File: src/rtl/game_regs_pkg.sv
// Shared game register-map definitions: sizes, word offsets, position layout, cure FSM states.
// Latency: n/a (types, constants and pure functions only).
// Backpressure: n/a.
package game_regs_pkg;

  localparam int TANK_NUM    = 2;
  localparam int COIN_NUM    = 3;
  localparam int WALL_NUM    = 16;
  localparam int BULLET_NUM  = 4;
  localparam int INIT_HEALTH = 5;

  // Word offsets relative to the block base address.
  localparam int OFF_CTRL      = 0;
  localparam int OFF_GAME_ATTR = 1;
  localparam int OFF_COIN      = 2;
  localparam int OFF_CURE      = 5;
  localparam int OFF_INIT_POS  = 7;
  localparam int OFF_WALL      = 9;
  localparam int OFF_STATUS    = 25;
  localparam int REG_NUM       = 26;

  // Position word: bit0 valid, [10:1] x, [20:11] y; same layout as the tank feedback regs.
  typedef struct packed {
    logic [9:0] y;
    logic [9:0] x;
    logic       valid;
  } pos_t;

  typedef enum logic [1:0] {
    CURE_IDLE,
    CURE_REQ,
    CURE_RELEASE
  } cure_state_t;

  localparam pos_t INIT_POS_VAL = '{y: 10'd0, x: 10'd0, valid: 1'b1};

  function automatic logic [31:0] pos_word(input pos_t p);
    return {11'b0, p};
  endfunction

  // Merge a write into an existing word, one byte lane per byte-enable bit.
  function automatic logic [31:0] apply_be(input logic [31:0] old_dat,
                                           input logic [31:0] wr_dat,
                                           input logic [3:0]  be);
    logic [31:0] res;
    res = old_dat;
    for (int b = 0; b < 4; b++) begin
      if (be[b]) res[8*b +: 8] = wr_dat[8*b +: 8];
    end
    return res;
  endfunction

endpackage

File: src/rtl/game_config_regs_if.sv
// Avalon-MM slave bus carrying NIOS accesses into the game config block.
// Latency: read data valid one clock after the read strobe.
// Backpressure: none; the slave accepts every access in the cycle it is presented.
interface game_config_regs_if;
  logic        AVL_CS;
  logic        AVL_READ;
  logic        AVL_WRITE;
  logic [11:0] AVL_ADDR;
  logic [3:0]  AVL_BYTE_EN;
  logic [31:0] AVL_WRITEDATA;
  logic [31:0] AVL_READDATA;

  modport master (
    output AVL_CS, AVL_READ, AVL_WRITE, AVL_ADDR, AVL_BYTE_EN, AVL_WRITEDATA,
    input  AVL_READDATA
  );

  modport slave (
    input  AVL_CS, AVL_READ, AVL_WRITE, AVL_ADDR, AVL_BYTE_EN, AVL_WRITEDATA,
    output AVL_READDATA
  );
endinterface

File: src/rtl/cure_handshake.sv
// Per-tank cure request: raises to_cure until one cured ack, then waits for the ack to drop.
// Latency: to_cure rises the clock after req_set (if health not full), falls the clock after cured.
// Backpressure: req_set while busy is dropped; each request retires on exactly one ack.
module cure_handshake
  import game_regs_pkg::*;
#(
  parameter int MAX_HEALTH = 5
) (
  input  logic        Clk,
  input  logic        Reset,
  input  logic        req_set,
  input  logic [31:0] health_in,
  input  logic        cured,
  output logic        to_cure,
  output logic        busy
);

  cure_state_t state, state_nxt;
  logic        cure_pend, cure_pend_nxt;
  logic        health_low;

  assign health_low = (health_in < 32'(MAX_HEALTH));

  // State and sticky request flag; reset abandons any partial handshake.
  always_ff @(posedge Clk) begin
    if (Reset) begin
      state     <= CURE_IDLE;
      cure_pend <= 1'b0;
    end else begin
      state     <= state_nxt;
      cure_pend <= cure_pend_nxt;
    end
  end

  // Next-state and request output; a new request is only seen in IDLE.
  always_comb begin
    state_nxt     = state;
    cure_pend_nxt = cure_pend;
    to_cure       = 1'b0;
    unique case (state)
      CURE_IDLE: begin
        if (cure_pend || req_set) begin
          if (health_low) begin
            state_nxt     = CURE_REQ;
            cure_pend_nxt = 1'b1;
          end else begin
            cure_pend_nxt = 1'b0;
          end
        end
      end
      CURE_REQ: begin
        to_cure = 1'b1;
        if (cured) begin
          state_nxt     = CURE_RELEASE;
          cure_pend_nxt = 1'b0;
        end
      end
      CURE_RELEASE: begin
        if (!cured) state_nxt = CURE_IDLE;
      end
      default: begin
        state_nxt     = CURE_IDLE;
        cure_pend_nxt = 1'b0;
      end
    endcase
  end

  assign busy = cure_pend || (state != CURE_IDLE);

endmodule

File: src/rtl/game_config_regs.sv
// Game config register map: shadow regs written by NIOS, copied to live outputs on armed frame tick.
// Latency: read data one clock after read strobe; live config updates in the tick clock after commit.
// Backpressure: none; every Avalon access completes immediately, unmapped accesses are ignored.
module game_config_regs
  import game_regs_pkg::*;
#(
  parameter int BASE_ADDR  = 2055,
  parameter int MAX_HEALTH = 5
) (
  input  logic                Clk,
  input  logic                Reset,
  input  logic                frame_tick,
  game_config_regs_if.slave   avl,
  input  logic [31:0]         health_in [TANK_NUM],
  input  logic                cured,
  output logic [TANK_NUM-1:0] to_cure,
  output logic                game_run,
  output logic [31:0]         game_attr,
  output logic [31:0]         coin_attr [COIN_NUM],
  output logic [31:0]         init_pos  [TANK_NUM],
  output logic [31:0]         wall_pos  [WALL_NUM]
);

  localparam logic [11:0] BASE = 12'(BASE_ADDR);

  logic [11:0] off;
  logic        in_range;
  logic        wr_en;
  logic        commit_set;
  logic        commit_pending;

  logic        run_sh;
  logic [31:0] game_sh;
  logic [31:0] coin_sh [COIN_NUM];
  logic [31:0] init_sh [TANK_NUM];
  logic [31:0] wall_sh [WALL_NUM];

  logic [TANK_NUM-1:0] cure_wr;
  logic [TANK_NUM-1:0] cure_busy;
  logic [31:0]         rd_mux;

  assign off      = avl.AVL_ADDR - BASE;
  assign in_range = (avl.AVL_ADDR >= BASE) && (off < 12'(REG_NUM));
  assign wr_en    = avl.AVL_CS && avl.AVL_WRITE && in_range;

  // Commit and cure strobes need byte lane 0, which holds their trigger bit.
  assign commit_set = wr_en && (off == 12'(OFF_CTRL)) && avl.AVL_BYTE_EN[0] && avl.AVL_WRITEDATA[1];

  always_comb begin
    for (int k = 0; k < TANK_NUM; k++) begin
      cure_wr[k] = wr_en && (off == 12'(OFF_CURE + k)) &&
                   avl.AVL_BYTE_EN[0] && avl.AVL_WRITEDATA[0];
    end
  end

  // Shadow registers: byte-lane writes from software, never seen by the game until a commit.
  always_ff @(posedge Clk) begin
    if (Reset) begin
      run_sh  <= 1'b0;
      game_sh <= '0;
      for (int i = 0; i < COIN_NUM; i++) coin_sh[i] <= '0;
      for (int i = 0; i < TANK_NUM; i++) init_sh[i] <= pos_word(INIT_POS_VAL);
      for (int i = 0; i < WALL_NUM; i++) wall_sh[i] <= '0;
    end else if (wr_en) begin
      if ((off == 12'(OFF_CTRL)) && avl.AVL_BYTE_EN[0]) run_sh <= avl.AVL_WRITEDATA[0];
      if (off == 12'(OFF_GAME_ATTR))
        game_sh <= apply_be(game_sh, avl.AVL_WRITEDATA, avl.AVL_BYTE_EN);
      for (int i = 0; i < COIN_NUM; i++)
        if (off == 12'(OFF_COIN + i))
          coin_sh[i] <= apply_be(coin_sh[i], avl.AVL_WRITEDATA, avl.AVL_BYTE_EN);
      for (int i = 0; i < TANK_NUM; i++)
        if (off == 12'(OFF_INIT_POS + i))
          init_sh[i] <= apply_be(init_sh[i], avl.AVL_WRITEDATA, avl.AVL_BYTE_EN);
      for (int i = 0; i < WALL_NUM; i++)
        if (off == 12'(OFF_WALL + i))
          wall_sh[i] <= apply_be(wall_sh[i], avl.AVL_WRITEDATA, avl.AVL_BYTE_EN);
    end
  end

  // Commit arm: consumed by a tick only if armed before it; a write in that same clock re-arms.
  always_ff @(posedge Clk) begin
    if (Reset) commit_pending <= 1'b0;
    else       commit_pending <= commit_set || (commit_pending && !frame_tick);
  end

  // Live config: whole-map copy at an armed tick, sampling shadow values from before this clock's write.
  always_ff @(posedge Clk) begin
    if (Reset) begin
      game_run  <= 1'b0;
      game_attr <= '0;
      for (int i = 0; i < COIN_NUM; i++) coin_attr[i] <= '0;
      for (int i = 0; i < TANK_NUM; i++) init_pos[i]  <= pos_word(INIT_POS_VAL);
      for (int i = 0; i < WALL_NUM; i++) wall_pos[i]  <= '0;
    end else if (frame_tick && commit_pending) begin
      game_run  <= run_sh;
      game_attr <= game_sh;
      for (int i = 0; i < COIN_NUM; i++) coin_attr[i] <= coin_sh[i];
      for (int i = 0; i < TANK_NUM; i++) init_pos[i]  <= init_sh[i];
      for (int i = 0; i < WALL_NUM; i++) wall_pos[i]  <= wall_sh[i];
    end
  end

  // Read mux over shadow state; CURE words report that tank's handshake as busy.
  always_comb begin
    rd_mux = '0;
    if (in_range) begin
      if (off == 12'(OFF_CTRL))      rd_mux = {31'b0, run_sh};
      if (off == 12'(OFF_GAME_ATTR)) rd_mux = game_sh;
      for (int i = 0; i < COIN_NUM; i++)
        if (off == 12'(OFF_COIN + i)) rd_mux = coin_sh[i];
      for (int i = 0; i < TANK_NUM; i++)
        if (off == 12'(OFF_CURE + i)) rd_mux = {31'b0, cure_busy[i]};
      for (int i = 0; i < TANK_NUM; i++)
        if (off == 12'(OFF_INIT_POS + i)) rd_mux = init_sh[i];
      for (int i = 0; i < WALL_NUM; i++)
        if (off == 12'(OFF_WALL + i)) rd_mux = wall_sh[i];
      if (off == 12'(OFF_STATUS))    rd_mux = {30'b0, |cure_busy, commit_pending};
    end
  end

  // Registered read data, held between reads.
  always_ff @(posedge Clk) begin
    if (Reset)                           avl.AVL_READDATA <= '0;
    else if (avl.AVL_CS && avl.AVL_READ) avl.AVL_READDATA <= rd_mux;
  end

  for (genvar k = 0; k < TANK_NUM; k++) begin : g_cure
    cure_handshake #(.MAX_HEALTH(MAX_HEALTH)) u_cure (
      .Clk       (Clk),
      .Reset     (Reset),
      .req_set   (cure_wr[k]),
      .health_in (health_in[k]),
      .cured     (cured),
      .to_cure   (to_cure[k]),
      .busy      (cure_busy[k])
    );
  end

endmodule

File: src/flat_wrapper.sv
// flat-port wrapper written by rule: the top's interface ports become plain ports
module game_config_regs_flat import game_regs_pkg::*;
#(
  parameter int BASE_ADDR  = 2055,
  parameter int MAX_HEALTH = 5
)
  (Clk, Reset, frame_tick, health_in, cured, to_cure, game_run, game_attr, coin_attr, init_pos, wall_pos, avl_AVL_CS, avl_AVL_READ, avl_AVL_WRITE, avl_AVL_ADDR, avl_AVL_BYTE_EN, avl_AVL_WRITEDATA, avl_AVL_READDATA);
  game_config_regs_if avl_i ();
  input  logic Clk;
  input  logic Reset;
  input  logic frame_tick;
  input  logic [31:0] health_in[TANK_NUM];
  input  logic cured;
  output logic [TANK_NUM-1:0] to_cure;
  output logic game_run;
  output logic [31:0] game_attr;
  output logic [31:0] coin_attr[COIN_NUM];
  output logic [31:0] init_pos[TANK_NUM];
  output logic [31:0] wall_pos[WALL_NUM];
  input wire logic [$bits(avl_i.AVL_CS)-1:0] avl_AVL_CS;
  input wire logic [$bits(avl_i.AVL_READ)-1:0] avl_AVL_READ;
  input wire logic [$bits(avl_i.AVL_WRITE)-1:0] avl_AVL_WRITE;
  input wire logic [$bits(avl_i.AVL_ADDR)-1:0] avl_AVL_ADDR;
  input wire logic [$bits(avl_i.AVL_BYTE_EN)-1:0] avl_AVL_BYTE_EN;
  input wire logic [$bits(avl_i.AVL_WRITEDATA)-1:0] avl_AVL_WRITEDATA;
  output wire logic [$bits(avl_i.AVL_READDATA)-1:0] avl_AVL_READDATA;
  assign avl_i.AVL_CS = avl_AVL_CS;
  assign avl_i.AVL_READ = avl_AVL_READ;
  assign avl_i.AVL_WRITE = avl_AVL_WRITE;
  assign avl_i.AVL_ADDR = avl_AVL_ADDR;
  assign avl_i.AVL_BYTE_EN = avl_AVL_BYTE_EN;
  assign avl_i.AVL_WRITEDATA = avl_AVL_WRITEDATA;
  assign avl_AVL_READDATA = avl_i.AVL_READDATA;
  game_config_regs #(.BASE_ADDR(BASE_ADDR), .MAX_HEALTH(MAX_HEALTH)) u_core (.Clk(Clk), .Reset(Reset), .frame_tick(frame_tick), .avl(avl_i), .health_in(health_in), .cured(cured), .to_cure(to_cure), .game_run(game_run), .game_attr(game_attr), .coin_attr(coin_attr), .init_pos(init_pos), .wall_pos(wall_pos));
endmodule
File: config.mk
export PLATFORM = ihp-sg13g2
export DESIGN_NAME = game_config_regs_flat
export DESIGN_NICKNAME = d
export VERILOG_FILES = /design/src/rtl/game_regs_pkg.sv /design/src/rtl/game_config_regs_if.sv /design/src/rtl/cure_handshake.sv /design/src/rtl/game_config_regs.sv /design/src/flat_wrapper.sv
export SDC_FILE = /design/constraint.sdc
export NUM_CORES = 2
export LEC_CHECK = 0
export BUFFER_PORTS_ARGS = -buffer_cell sg13g2_buf_2
export CAP_MARGIN = 0
export CORE_UTILIZATION = 45
export CTS_CLUSTER_DIAMETER = 100
export CTS_CLUSTER_SIZE = 4
export DETAILED_ROUTE_END_ITERATION = 12
export HOLD_SLACK_MARGIN = 0.15
export PLACE_DENSITY = 0.66
export RECOVER_POWER = 100
export SYNTH_ARGS = -nofsm -noshare
export SYNTH_HDL_FRONTEND = slang
export SYNTH_SLANG_ARGS = --single-unit
File: constraint.sdc
create_clock -name Clk -period 1.6 [get_ports Clk]
set_input_delay 0.08 -clock Clk [delete_from_list [all_inputs] [get_ports Clk]]
set_output_delay 0.08 -clock Clk [all_outputs]
set_load 0.02 [all_outputs]
==> results.md <==
- The die outline area is 316,000 um^2.
- The cell count along the critical path is 6.
- The clock reaches the later pin of the worst-skew pair after 0.47 ns.
- The clock tree synthesis step divided the H-tree into 6 levels.
- Summing every instance area after synthesis gives 125,000 um^2.
- By area the synthesized netlist is led by sg13g2_dfrbpq_1 (57%), sg13g2_nand2_1 (10%), sg13g2_a21oi_1 (7.3%).
- In this run the worst path has a maximum fanout of 3.
- For this run, the number of Yosys warnings is 1.
- The peak per-stage delay on the critical path is around 0.52 ns.
- The via count of the first global-routing pass is around 66,000.
- After floorplanning, the core was divided into 139 placement rows.
- In the synthesized netlist the dominant register cell turns out to be sg13g2_dfrbpq_1.
- Of the total power, combinational logic draws between 2 and 3%.
- After filler insertion, the fill cell instance count of the layout stands at 14,300.
- The worst-path cell with the longest stage delay is sg13g2_a221oi_1.
- The switching part of the total power is 16.2%.
- After layout, the worst path uses 110% of the clock period.
- The first-pass detailed-route iteration total is 11.
- The share of synthesized area occupied by flip-flops and latches is between 50% and 60%.
- The remaining global-route overflow is 0.
- The initial antenna violation count was 8.
- The floorplan die height is 562 um.
- In this run the register-to-register setup slack is -0.15 ns.
- After technology mapping, the gate count stands at 7,267.
- The number of max-fanout violations in the final report came to 2.
- The least setup slack across all paths after layout is -0.155 ns.
- In this run the standard cell core region covers around 280,000 um^2.
- At the end of the flow, the number of nets in the layout was about 11,000.
- Global routing used approximately a fifth of the available tracks.
- The power per cell area is ~640 nW/um^2.
- The largest net degree at the start of global routing is 17.
- TritonCTS built the clock tree.
- Cells with a size suffix above 1 make up 9.75% of the layout.
- The total clock buffers created by CTS is 446.
- The detailed-route DRC error count is 1.
- The worst-case reg-to-reg path depth is 6.
- The average wire per standard cell is 44.6 um.
- The tree is rooted in a sg13g2_buf_16.
- The proportion of netlist area held by the largest area contributor is a little under three fifths.
- The number of well taps is 0.
- The final core area utilization is approximately three fifths.
- The flow ran to the end, but the final reports show violations.
- The layout overhead on the synthesized area is 36.5%.
- The final setup violation count is 496.
- After detailed routing, the Metal4 layer carries between 50,000 and 60,000 um of wire.
- Dividing the detail-routed via count by the number of cells gives 6.39.
- The wire length on Metal3 is 220,000 um.
- The worst-case clock buffer depth is 4.
- Once the floorplan was initialized, standard cells occupied 45.2% of the core.
- The capture point of the worst reg-to-reg path is u_core.avl.AVL_READDATA[18].
- Of all cell types, the one taking the most synthesized area is sg13g2_dfrbpq_1.
- The total length of routed wires is 482,000 um.
- After detailed routing, the wire length on Metal2 is 196,000 um.
- The total placed instance area is 152,000 um^2.
- The transition at the pin with the smallest max-transition slack is 0.540 ns.
- Setup repair after global routing could not meet its margin everywhere.
- The clock net in this run drives a total of approximately 1,400 sinks.
- The tightest min-delay check is of the reg -> reg type.
- The cell internal power dissipation is 92,300 uW.
- The startpoint of the most critical register-to-register path is u_core.coin_sh[0][18].
- In this run the most critical hold path is launched from u_core.coin_attr[39].
- After synthesis, the mean cell area works out to 17.2 um^2.
- In this run, synthesis produced a sequential element count of roughly 1,400.
- The library cell used most frequently in the layout, excluding fill and tap cells, is sg13g2_nand2_1.
- The clock-pin slew on the worst setup and hold paths is about 0.020 ns.
- The die extent in x is between 500 and 600 um.
- The arrival time at the worst endpoint is 2.09 ns.
- The first-pass GRT wire length is 641,000 um.
- After routing the design area is around 170,000 um^2.
- The type of element capturing the critical path is a register.
- The number of buffers and inverters on the critical path is 0.
- During placement, the flow inserted port buffers numbering 857.
- The leakage component of the power is 7.76 uW.
- The final reports fail on DRC, fanout limit, setup timing.
- The netlist uses 36 different library cells.
- In this run, flip-flops and latches consume 45.0% of the power.
- The number of failing hold endpoints at the final stage was 0.
- In the layout the commonest cells are sg13g2_nand2_1 (1,804), sg13g2_buf_1 (1,745), sg13g2_tiehi (1,449).
- Walking the worst path, the cells encountered are mux2_1, nand3_1, nand4_1, a221oi_1, and4_1, a21oi_1.
- In this run the worst setup path begins at u_core.coin_sh[0][18].
- The count of nets left with antenna violations once routing finished came out at 0.
- The estimated wirelength of the detail-placed design is 401,000 um.
- The clock skew is 0.0277 ns.
- The final weighted congestion in routability-driven placement is between 0.7 and 0.8.
- Data on the critical path is required at its endpoint by roughly 1.9 ns.
- VDD sags by at most 27.3 mV.
- Headroom to the max-slew limit came out at 78.5%.
- The first-iteration detailed-routing DRC count is approximately 7,600.
- The category of the critical setup timing path is reg -> reg.
- After routing, the total negative slack on setup checks comes to -28.92 ns.
- The number of ports placed on the die boundary is 858.
- The kind of launch point of the worst setup path is a register.
- The routed layout has 69,100 vias.
- Final hold analysis gives a worst-case slack of approximately 0.29 ns.
- Static timing analysis puts the maximum clock frequency at ~570 MHz.
- The count of maximum capacitance violations is 0.
- Among cell families on the critical path, the largest total delay comes from simple AND/OR/NAND/NOR gates.
- The post-route minimum period is 1.75 ns.
- The clock network burns 52.5% of the power.
- The analysis attributes to net switching a power of 17,900 uW.
- The termination of the worst setup path is u_core.avl.AVL_READDATA[18].
- The final-report max-slew violation count was 0.
[area by class of cell]
class	count	area [um^2]	area share, %
sequential	1449	71000	41.5
multi-input combinational	4998	46300	27.1
timing repair buffer	2376	21600	12.6
clock buffer	465	21100	12.3
tie	1449	10500	6.15
inverter	60	328	0.192
clock inverter	7	45.4	0.0265
antenna	4	21.8	0.0127
[synth_stat cells, drive strengths merged, types with 14 or more instances]
cell type,n
a21o,251
a21oi,1011
a221oi,48
a22oi,151
and2,61
and3,42
and4,35
buf,759
dfrbpq,1449
inv,60
mux2,293
nand2,1808
nand2b,207
nand3,233
nand3b,40
nand4,55
nor2,379
nor2b,57
nor3,49
nor4,40
o21ai,217
or2,14
[kinds of logic after synthesis]
group,count (synthesis),share of synthesized area [%]
buffers and inverters,819,6.30
AND/OR/NAND/NOR,3025,19.4
multiplexers,295,4.31
other,1,0.00580
flip-flops,1449,56.7
AO/OA/AOI/OAI,1678,13.3
[sequential cells by signal, summed over array words and instances, names as in the netlist, 4 cells and up]
name and count:
u_core.wall_pos 512, u_core.wall_sh 512, u_core.coin_attr 96, u_core.coin_sh 96
u_core.init_pos 64, u_core.init_sh 64, u_core.avl.AVL_READDATA 32, u_core.game_attr 32
u_core.game_sh 32, u_core.g_cure.u_cure.state 4
[repair_timing]
item                                    in CTS  in global routing
hold buffers                                63                  0
gates cloned                                 0                  0
endpoints found under the setup margin       1                  5
pin swaps                                    4                  3
endpoints found under the hold margin      505                  0
gates resized for setup                      4                  8
setup buffers                                2                  3
[metrics by stage]
| stage | setup WS [ns] | instances | power, uW |
|---|---|---|---|
| after floorplan | 0.212 | 8715 | 51200 |
| final | -0.155 | 10800 | 110000 |
| after detailed placement | -0.532 | 10300 | 52500 |
| after CTS | 0.0159 | 10800 | 110000 |
| after global routing | -0.0297 | 10800 | 112000 |
| after global placement | -0.448 | 10300 | 52400 |
[worst register-to-register path, stage by stage (launching register included)]
cell             delay [ns]
sg13g2_dfrbpq_2        0.21
sg13g2_mux2_1          0.19
sg13g2_nand3_1         0.11
sg13g2_nand4_1         0.26
sg13g2_a221oi_1        0.53
sg13g2_and4_1          0.27
sg13g2_a21oi_1         0.07
[power groups by stage]
stage	Clock, uW	Combinational [uW]	Sequential (uW)
CTS	57400	2690	49600
floorplan	0	1440	49800
finish	57800	2820	49600
global placement	0	2560	49900
detailed placement	0	2570	49900
global route	59100	2940	49600
[worst min path at each step]
| stage | to | depth (start not counted) |
|---|---|---|
| after floorplan | u_core.g_cure[1].u_cure.state[1] | 2 |
| after global placement | u_core.g_cure[1].u_cure.state[1] | 3 |
| after detailed placement | u_core.g_cure[1].u_cure.state[1] | 3 |
| after CTS | u_core.avl.AVL_READDATA[0] | 7 |
| after global routing | u_core.wall_sh[1][198] | 4 |
| final | u_core.coin_attr[39] | 2 |
[layer usage]
layer / global-route usage (%) / share of wire [%]
Metal2: 39.8 / 41
Metal3: 31.6 / 46
Metal4: 3.99 / 11
Metal5: 1.18 / 2.5
Note: power is estimated with default switching activity, not from simulation.
